**src/rtl/cksum_arbiter.sv**
```systemverilog
// Round-robin arbiter that lets NUM_REQ requesters share a single checksum
// engine. One request is serviced at a time: grant, start pulse, wait for
// the engine (bounded by TIMEOUT), then a one-hot completion pulse back to
// the grantee.

`ifndef ADDR_BUS
`define ADDR_BUS 16
`endif
`ifndef DATA_BUS
`define DATA_BUS 32
`endif
`ifndef HALF_BUS
`define HALF_BUS 16
`endif

module cksum_arbiter #(
   parameter int NUM_REQ = 4,
   parameter int TIMEOUT = 64,
   localparam int SEL_W  = (NUM_REQ > 1) ? $clog2(NUM_REQ) : 1
) (
   input  logic                                 clk,
   input  logic                                 rst,
   input  logic [NUM_REQ-1:0]                   req_i,
   input  logic [NUM_REQ-1:0][`ADDR_BUS-1:0]    field_start_i,
   input  logic [NUM_REQ-1:0][`DATA_BUS-1:0]    field_len_i,
   output logic [SEL_W-1:0]                     sel_o,
   output logic                                 busy_o,
   output logic                                 eng_start_o,
   output logic [`ADDR_BUS-1:0]                 eng_field_start_o,
   output logic [`DATA_BUS-1:0]                 eng_field_len_o,
   input  logic                                 eng_ready_i,
   input  logic [`HALF_BUS-1:0]                 eng_val_i,
   output logic [NUM_REQ-1:0]                   done_o,
   output logic [`HALF_BUS-1:0]                 cksum_val_o,
   output logic                                 err_o
);

   typedef enum logic [1:0] {
      IDLE  = 2'd0,
      ISSUE = 2'd1,
      WAIT  = 2'd2,
      RESP  = 2'd3
   } state_t;

   // The wait is abandoned once the incremented count would reach this value,
   // so the grantee sees done_o exactly TIMEOUT cycles after the start pulse.
   localparam logic [8:0] EXPIRE = 9'(TIMEOUT - 1);

   state_t           state;
   state_t           state_next;
   logic [SEL_W-1:0] last_grant;
   logic [SEL_W-1:0] winner;
   logic [SEL_W-1:0] cand;
   logic             winner_found;
   logic [7:0]       cnt;
   logic             timeout_hit;

   assign timeout_hit = ({1'b0, cnt} + 9'd1) >= EXPIRE;

   // Round-robin search: first active request after the previous grantee,
   // wrapping naturally because NUM_REQ is a power of two.
   always_comb begin
      winner       = '0;
      winner_found = 1'b0;
      cand         = '0;
      for (int i = 1; i <= NUM_REQ; i++) begin
         cand = last_grant + SEL_W'(i);
         if (!winner_found && req_i[cand]) begin
            winner       = cand;
            winner_found = 1'b1;
         end
      end
   end

   // State register; reset drops any in-flight operation immediately.
   always_ff @(posedge clk or negedge rst) begin
      if (!rst) begin
         state <= IDLE;
      end else begin
         state <= state_next;
      end
   end

   // Next-state logic and the state-decoded outputs.
   always_comb begin
      state_next  = state;
      eng_start_o = 1'b0;
      busy_o      = 1'b0;
      done_o      = '0;
      case (state)
         IDLE: begin
            if (winner_found) begin
               state_next = ISSUE;
            end
         end
         ISSUE: begin
            eng_start_o = 1'b1;
            busy_o      = 1'b1;
            state_next  = WAIT;
         end
         WAIT: begin
            busy_o = 1'b1;
            if (eng_ready_i || timeout_hit) begin
               state_next = RESP;
            end
         end
         RESP: begin
            busy_o = 1'b1;
            for (int i = 0; i < NUM_REQ; i++) begin
               done_o[i] = (sel_o == SEL_W'(i));
            end
            state_next = IDLE;
         end
         default: begin
            state_next = IDLE;
         end
      endcase
   end

   // Grant capture, timeout counter, result latch and round-robin pointer.
   // eng_ready_i only matters in WAIT and beats a simultaneous timeout.
   always_ff @(posedge clk or negedge rst) begin
      if (!rst) begin
         sel_o             <= '0;
         eng_field_start_o <= '0;
         eng_field_len_o   <= '0;
         cksum_val_o       <= '0;
         err_o             <= 1'b0;
         cnt               <= '0;
         last_grant        <= SEL_W'(NUM_REQ - 1);
      end else begin
         case (state)
            IDLE: begin
               if (winner_found) begin
                  sel_o             <= winner;
                  eng_field_start_o <= field_start_i[winner];
                  eng_field_len_o   <= field_len_i[winner];
                  err_o             <= 1'b0;
               end
            end
            ISSUE: begin
               cnt <= '0;
            end
            WAIT: begin
               if (eng_ready_i) begin
                  cksum_val_o <= eng_val_i;
                  err_o       <= 1'b0;
               end else if (timeout_hit) begin
                  cksum_val_o <= '0;
                  err_o       <= 1'b1;
               end else begin
                  cnt <= cnt + 8'd1;
               end
            end
            RESP: begin
               last_grant <= sel_o;
            end
            default: begin
            end
         endcase
      end
   end

endmodule

```
**config.mk**
```make
export PLATFORM = ihp-sg13g2
export DESIGN_NAME = cksum_arbiter
export DESIGN_NICKNAME = d
export VERILOG_FILES = /design/src/rtl/cksum_arbiter.sv
export SDC_FILE = /design/constraint.sdc
export NUM_CORES = 1
export LEC_CHECK = 0
export ABC_CLOCK_PERIOD_IN_PS = 1600
export BUFFER_PORTS_ARGS = -buffer_cell sg13g2_buf_2
export CELL_PAD_IN_SITES_DETAIL_PLACEMENT = 1
export CELL_PAD_IN_SITES_GLOBAL_PLACEMENT = 1
export CORE_MARGIN = 20
export CORE_UTILIZATION = 35
export DETAILED_ROUTE_END_ITERATION = 10
export PLACE_DENSITY_LB_ADDON = 0.1
export SYNTH_ARGS = -nofsm -noshare
export SYNTH_HDL_FRONTEND = slang
export SYNTH_SLANG_ARGS = --single-unit
```
**constraint.sdc**
```tcl
create_clock -name clk -period 1.6 [get_ports clk]
set_input_delay 0.32 -clock clk [delete_from_list [all_inputs] [get_ports clk]]
set_output_delay 0.32 -clock clk [all_outputs]
set_load 0.03 [all_outputs]
```
# After elaboration in Yosys (flattened, before gate mapping)
# Cells that the tools add are included.
dict set report word_totals {
  elab_cells 83
  rom_bits 0
  ram_bits 0
  latch_bits 0
  mem_count 0
  in_bits 215
  register_bits 79
}
dict set report op_classes {
  n_addsub 5
  bitwise_logic 0
  eq_ne 11
  n_div 0
  shift 0
  n_mul 0
  n_reduce_logical 18
  order_cmp 6
  n_mux 35
}
# op count
set ops {}
lappend ops {{$bmux 32 s2} 1}
lappend ops {{$mux 16} 3}
lappend ops {{$bmux 16 s2} 1}
lappend ops {{$mux 32} 1}
lappend ops {{$mux 8} 2}
lappend ops {{$pmux 8 s2} 1}
lappend ops {{$lt 2x3->1 const B} 5}
lappend ops {{$mux 1} 13}
lappend ops {{$mux 2} 6}
lappend ops {{$add 8x1->9 const B} 1}
lappend ops {{$ge 9x6->1 const B} 1}
lappend ops {{$add 8x1->8 const B} 1}
lappend ops {{$bmux 1 s2} 4}
lappend ops {{$eq 2x2->1 const B} 4}
lappend ops {{$ne 2x2->1 const B} 4}
lappend ops {{$pmux 2 s4} 1}
lappend ops {{$reduce_and 2->1} 3}
lappend ops {{$reduce_and 3->1} 2}
lappend ops {{$reduce_bool 2->1} 3}
lappend ops {{$add 2x2->2 const B} 2}
lappend ops {{$eq 2x1->1 const B} 2}
lappend ops {{$logic_not 2->1} 2}
lappend ops {{$mux 4} 1}
lappend ops {{$logic_and 1x1->1} 3}
lappend ops {{other kinds (6)} 8}

# Logic depth before layout (Yosys ltp)
# Gate-level depths: netlist of the first run.
dict set report depth {
  ltp_word 15
  depth_mapped 11
  depth_no_buf 6
}

# Worst setup path after synthesis of the first run
# No wires, ideal clock.
dict set report synth_path {
  kind {input port to flip-flop}
  startpoint {in req_i[3]}
  endpoint {reg eng_field_len_o[26]}
  path_stages 8
  path_slack_ps 313
  arrival_time_ps 1164
  setup_ps 124
  required_time_ps 1476
  n_path_buf 3
  cell_sequence {or2_1 > a221oi_1 > buf_4 > buf_8 > buf_8 > mux2_1 > a22oi_1 > o21ai_1}
}
dict set report synth_between {
  elab_chain_cells 14
  elab_cells_between_ends 25
}
# item line_no
set synth_rtl {}
lappend synth_rtl {{start: declaration} 23} ;# input logic [NUM_REQ-1:0] req_i,
lappend synth_rtl {{$bmux 1 s2} 68} ;# if (!winner_found && req_i[cand]) begin
lappend synth_rtl {{$mux 1 (not written as such)} 68}
lappend synth_rtl {{$mux 1} 68}
lappend synth_rtl {{$logic_not 1->1} 68}
lappend synth_rtl {{$logic_and 1x1->1} 68}
lappend synth_rtl {{$mux 1} 68}
lappend synth_rtl {{$logic_not 1->1} 68}
lappend synth_rtl {{$logic_and 1x1->1} 68}
lappend synth_rtl {{$mux 1} 68}
lappend synth_rtl {{$logic_not 1->1} 68}
lappend synth_rtl {{$logic_and 1x1->1} 68}
lappend synth_rtl {{$mux 2} 68}
lappend synth_rtl {{$bmux 32 s2} 137} ;# eng_field_len_o <= field_len_i[winner];
lappend synth_rtl {{$mux 32 (not written as such)} 137}
lappend synth_rtl {{end signal: assignment} 137}
lappend synth_rtl {{end: declaration} 30} ;# output logic [`DATA_BUS-1:0] eng_field_len_o,
# Several ways; a longest one is shown, not always the timed one. The select of a mux whose other input is x is not followed.
# A chain may end at the register's enable or synchronous reset.

# Worst setup path after layout of the first run
dict set report layout_path {
  startpoint {reg state[0]}
  endpoint {reg eng_field_len_o[13]}
}
dict set report layout_between {
  elab_chain_cells 2
}
# item line_no
set layout_rtl {}
lappend layout_rtl {{start: declaration} 49} ;# state_t state;
lappend layout_rtl {{start signal: assignment} 80} ;# state <= state_next;
lappend layout_rtl {{$logic_not 2->1} 132} ;# case (state)
lappend layout_rtl {{$reduce_and 2->1 (no source line)} -}
# Every way passes these cells.

==> results of run 1 <==
==> worst min path at each step <==
stage                             from                         end  slack [ps]
floorplan           cnt[7]$_DFFE_PN0P_          cnt[7]$_DFFE_PN0P_         250
global placement    cnt[7]$_DFFE_PN0P_          cnt[7]$_DFFE_PN0P_         260
detailed placement  cnt[7]$_DFFE_PN0P_          cnt[7]$_DFFE_PN0P_         270
CTS                       eng_val_i[3]  cksum_val_o[3]$_DFFE_PN0P_         170
global route              eng_val_i[3]  cksum_val_o[3]$_DFFE_PN0P_         170
finish                    eng_val_i[7]  cksum_val_o[7]$_DFFE_PN0P_         190
==> logic make-up (layout without fill, tap and decap cells) <==
family / count (synthesis) / in the layout / synth area share (%)
buf+inv: 107 / 447 / 11.8
simple gates: 60 / 60 / 6.34
flops: 79 / 79 / 45.5
mux: 99 / 99 / 21.1
compound gates: 130 / 130 / 15.2
==> power groups by stage <==
stage	Sequential (mW)	Clock (mW)	Combinational (mW)
after detailed placement	4.27	0	4.51
final	4.25	2.14	4.45
after CTS	4.25	2.18	4.52
after global placement	4.24	0	4.41
after global routing	4.33	2.26	4.84
after floorplan	4.92	0	2.41
==> worst min-delay path, stage by stage <==
cell and delay [ps]:
buf_2 60, nand3_1 40, o21ai_1 40
==> final cells by class <==
cell class | count | area, sq um
timing repair buffer | 358 | 3290
sequential | 79 | 3870
fill | 1614 | 11600
multi-input combinational | 289 | 3630
inverter | 71 | 392
clock buffer | 17 | 749
clock inverter | 1 | 5.44
==> layer usage <==
metal   part of all wire (%)  track usage [%]  vias to the layer above
Metal1                     -                -                     2403
Metal2                    52             22.2                     2064
Metal3                    46             14.9                       37
Metal4                   1.3                0                        0
Metal5                     0                0                        -
==> layout by cell type (no fill, tap or decap) <==
master      n
and3_2      1
a221oi_1    1
buf_16     16
nor4_1      1
nor2_2      2
or3_1       1
or2_1       1
nand2_1    10
nand3_1    21
buf_8      10
dfrbpq_1   79
buf_4       2
nor2_1      7
a21oi_1     5
buf_2     294
a21oi_2     1
and4_1      1
inv_1      71
nand2b_1    5
a21o_1      3
a22oi_1    49
inv_4       1
mux2_1     99
and2_1      4
nor2b_1     1
o21ai_1    71
buf_1      53
nand3b_1    1
or2_2       1
nand4_1     1
nor3_1      2
==> registers in the layout, indices dropped and copies added, names as in the netlist <==
register / count
err_o: 1
sel_o: 2
cksum_val_o: 16
last_grant: 2
eng_field_len_o: 32
eng_field_start_o: 16
state: 2
cnt: 8
==> results.md, run 1 <==
* Critical path launch point type: register
* Worst setup EP type: register
* Worst reg2reg endpoint: eng_field_len_o[13]$_DFFE_PN0P_
* Later-pin clock latency in the skew report at roughly 290 ps
* Worst hold path type: input pin to register
* Leak at roughly 740 nW
* Seq/Total Area, Yosys at around 46%
* Final RePlAce weighted congestion at around 0.63
* Syn Nets at just under 700
* Fin area at 11,900 sq um
* Metal2 Routed Length at ~14,000 microns
* Total gr overflow at 0
* Number of I/O pins at roughly 290
* Number of remaining DRC errors at 0
* CP peak stage delay at 240 ps
* Total number of vias at 4,504
* Synth area leaders: dfrbpq_1, mux2_1, o21ai_1
* Hold Fails Final Rpt at 0
* Critical path fanouts, max at 8
* CP Class: register to register
* Post-Route Utilization at 50.8%
* P_sw at approximately 3.5 mW
* Measured slew at the worst slew-check pin at approximately 240 ps
* Synth Flop Type: dfrbpq_1
* Setup slack after layout at roughly 210 ps
* Hold depth at 3
* FP Rows at 40
* DIE AREA at 38,300 sq um
* WL Metal4 at approximately 330 microns
* Routed WL at around 26,000 microns
* Worst r2r src: state[0]$_DFFE_PN0P_
* Final Net Count at a little over 1,000
* Final period util at just under 90%
* Outcome: complete, but fails checks
* First-pass GRT wire length at approximately 39,000 microns
* Failing checks: fanout limit
* Number of CTS-inserted buffers at 17
* CP Data Required Time at 1760 ps
* First-pass DRT Iterations at 4
* Worst path arrival time at 1550 ps
* Cell taking the most area after synthesis: dfrbpq_1
* Placed cell count at 797
* Gate Count Post-Synth at between 400 and 500
* Die W at between 150 and 200 microns
* Maximum vdd drop at approximately 0.012 V
* Flop2flop setup slack at just over 200 ps
* Vias in the first global route at slightly above 5,000
* Drt first-iter violations at 206
* Placement Setup Slack at 22.2 ps
* Cells along the critical path: or2_2 > a21o_1 > inv_4 > and2_1 > buf_2 > buf_1 > a22oi_1 > o21ai_1
* F_max at 718 MHz
* Largest net degree at the start of global routing at 17
* Max-Cap Viols at 0
* Wirelength per Cell at 32.3 microns
* Tap cell count at 0
* CP max stage cell: dfrbpq_1
* Metal3 Wirelength at 12,200 microns
* Clock transition time at the flip-flop clock pins of the worst setup and hold paths at 30 ps
* Resized Gates After CTS at 0
* Port bufs at between 200 and 300
* Critical path depth in cells at 8
* Fin crit period at about 1400 ps
* Clock Skew at around 5.8 ps
* Hold buffer count at CTS at 0
* Flop pwr share at about two fifths
* Max-fanout violation count at 1
* Critical path's top delay family: buffers and inverters
* Slew Viols, Final at 0
* Post-synth top cells: mux2_1, dfrbpq_1, o21ai_1
* Remaining antenna violation count at 0
* Initial Util at 36.1%
* RSZ-0062 raised after global routing: false
* Mean post-synth cell area at around 18 sq um
* Setup TNS at 0 ps
* Yosys reg bits at a little under 80
* Syn-to-layout area delta at 40.4%
* Die Span Y at between 150 and 200 microns
* DP Area at 11,200 sq um
* Post-route insts no fill at approximately 800
* Yosys warnings at 1
* Max_slew headroom at 90.3%
* Root Driver: buf_8
* Buf/Inv on CP at 3
* Vias per cell at 5.53
* Internal cell power at 7.37 mW
* Share of layout cells above drive strength 1 at 40.2%
* Clock Tree Buf Depth at 2
* Comb power frac at between 40% and 50%
* Dpl hpwl at roughly 23,000 microns
* Critical path launch point: state[0]$_DFFE_PN0P_
* Cell Area, Synth at around 8500 sq um
* Antenna violations before repair at 0
* Total GRT Usage at a little under a tenth
* PwrDens at 908 nW/um^2
* Setup-failing EPs final at 0
* N_diodes at 0
* CTS tree: done
* # H-tree levels at 4
* Cells on worst reg2reg path at 8
* Final Power at ~11 mW
* Sw frac at about a third
* CTS Sinks at 79
* Top-count cell post-synth: mux2_1
* Core area at roughly 24,000 sq um
* Unique masters post-synth at 31
* Top-area cell type share of the netlist area at a little under half
* Hold_ws at 194 ps
* Crit path to: eng_field_len_o[13]$_DFFE_PN0P_
* Post-CTS setup repair buffer count at 0
* Power share of the clock group at ~20%
Power figures use the tool's default switching activity.
==> inputs of run 2 (changes only) <==
Settings changed: PLACE_DENSITY from default to 0.85, PLACE_DENSITY_LB_ADDON 0.1 to default.
==> run 2 against run 1 <==
Total power increased by 0.26%. Clock power about the same. Setup slack got worse by 48 ps. Largest cell class unchanged. Fmax decreased by 3.4%. Largest power group unchanged. Hold slack got worse by 5.9 ps. The flow still finishes with violations (fanout limit). Sequential power about the same. Die area unchanged. Critical path depth decreased by 4. Global-route usage decreased by 0.10 points. Design area increased by 0.29%.
==> results.md, run 2 (synthesis results as in run 1) <==
* Worst r2r src: last_grant[0]$_DFFE_PN1P_
* Antenna violations before repair at 0
* Measured slew at the worst slew-check pin at about 250 ps
* Max_slew headroom at 89.9%
* Number of CTS-inserted buffers at 17
* Largest register FFs at 32
* Max-fanout violation count at 1
* Syn-to-layout area delta at 40.8%
* Wirelength per Cell at 32.2 microns
* N_diodes at 0
* Failing checks: fanout limit
* Resized Gates After CTS at 0
* Setup-failing EPs final at 0
* Commonest non-fill, non-tap cells in the layout: buf_2, mux2_1, dfrbpq_1
* Worst reg2reg endpoint: eng_field_len_o[29]$_DFFE_PN0P_
* Post-Route Utilization at approximately 51%
* First-pass GRT wire length at between 30,000 and 40,000 microns
* Number of I/O pins at approximately 290
* Final Net Count at 1,029
* Critical path launch point type: register
* Initial Util at a little over a third
* Reg area at approximately 3900 sq um
* Die Span Y at 196 microns
* Vias in the first global route at 5,020
* Core area at about 24,000 sq um
* Port bufs at about 290
* F_max at just under 700 MHz
* Root Driver: buf_8
* Critical path fanouts, max at 6
* Fin crit period at about 1400 ps
* FP Rows at 40
* CTS tree: done
* Total number of vias at between 4,000 and 5,000
* Commonest non-fill, non-tap cell in the layout: buf_2
* Critical path launch point: state[1]$_DFFE_PN0P_
* Multi-input logic area at about 3600 sq um
* Hold buffer count at CTS at 0
* DIE AREA at around 38,000 sq um
* DP Area at about 11,000 sq um
* CP Class: register to primary output
* PwrDens at between 900 and 1000 nW/um^2
* Total GRT Usage at 8.98%
* Worst hold path type: input pin to register
* Final RePlAce weighted congestion at 0.631
* Setup slack after layout at around 160 ps
* Clock Skew at roughly 5.4 ps
* Maximum vdd drop at slightly above 0.04 V
* Biggest regs: eng_field_len_o: 32 flops, cksum_val_o: 16 flops, eng_field_start_o: 16 flops
* Dpl hpwl at 22,300 microns
* Hold Fails Final Rpt at 0
* Drt first-iter violations at 200
* Number of remaining DRC errors at 0
* RSZ-0062 raised after global routing: false
* Max-Cap Viols at 0
* First-pass DRT Iterations at 4
* Routed WL at between 20,000 and 30,000 microns
* Flop2flop setup slack at 210 ps
* Outcome: complete, but fails checks
* Fin area at ~12,000 sq um
* Placement Setup Slack at -10.9 ps
* Most flop-heavy register: eng_field_len_o
* Clock transition time at the flip-flop clock pins of the worst setup and hold paths at 30 ps
* # H-tree levels at 4
* Worst setup EP type: primary output
* Leak at about 730 nW
* Post-CTS setup repair buffer count at 0
* Clock Tree Buf Depth at 2
* Final period util at 90.1%
* Die W at ~200 microns
* Remaining antenna violation count at 0
* CP Data Required Time at 1280 ps
* Vias per cell at between 5 and 6
* Slew Viols, Final at 0
* # fillers at 1,658
* Cells on worst reg2reg path at 8
* Later-pin clock latency in the skew report at approximately 300 ps
* Total gr overflow at 0
* CTS Sinks at 79
* Hold_ws at between 150 and 200 ps
* Tap cell count at 0
* Largest net degree at the start of global routing at 17
* Share of layout cells above drive strength 1 at 41.0%
* Worst path arrival time at 1120 ps
* Crit path to: done_o[1]
-- run 2: metal layers --
| layer | share of wire, % | vias up | routed length, microns | global-route usage (%) |
|---|---|---|---|---|
| Metal4 | 0.76 | 0 | 199 | 0 |
| Metal2 | 52 | 2119 | 13700 | 21.9 |
| Metal5 | 0 | - | 0 | 0 |
| Metal3 | 47 | 23 | 12300 | 14.8 |
| Metal1 | - | 2403 | - | - |
-- run 2: critical path: stages (launching register included) --
cell and delay [ps]:
dfrbpq_1 220, buf_1 150, nand2_1 170, nor3_1 120, buf_2 160
-- run 2: worst min path at each step --
stage	start	endpoint	slack, ps	cells after the start
3_5_place_dp	cnt[7]$_DFFE_PN0P_	cnt[7]$_DFFE_PN0P_	270	1
2_1_floorplan	cnt[7]$_DFFE_PN0P_	cnt[7]$_DFFE_PN0P_	250	1
4_1_cts	eng_val_i[10]	cksum_val_o[10]$_DFFE_PN0P_	170	3
5_1_grt	eng_val_i[10]	cksum_val_o[10]$_DFFE_PN0P_	160	3
3_3_place_gp	cnt[6]$_DFFE_PN0P_	cnt[6]$_DFFE_PN0P_	260	1
6_report	eng_val_i[11]	cksum_val_o[11]$_DFFE_PN0P_	190	3
-- run 2: where the power goes --
group	switching (mW)	internal, mW
clock network	0.629	1.50
logic	2.51	1.98
registers	0.320	3.93
-- run 2: cell type report --
type	count	share of cell area [%]
Inverter	71	3.27
Multi-Input combinational cell	289	30.3
Clock buffer	17	6.26
Sequential cell	79	32.3
Clock inverter	1	0.0455
Timing Repair Buffer	356	27.8
-- run 2: stage by stage --
step	power (mW)	cells	TNS, ps
final	10.9	813	0
after floorplan	7.34	475	0
after CTS	11.0	813	0
after detailed placement	8.80	795	-19.4
after global placement	8.67	795	0
after global routing	11.4	813	0
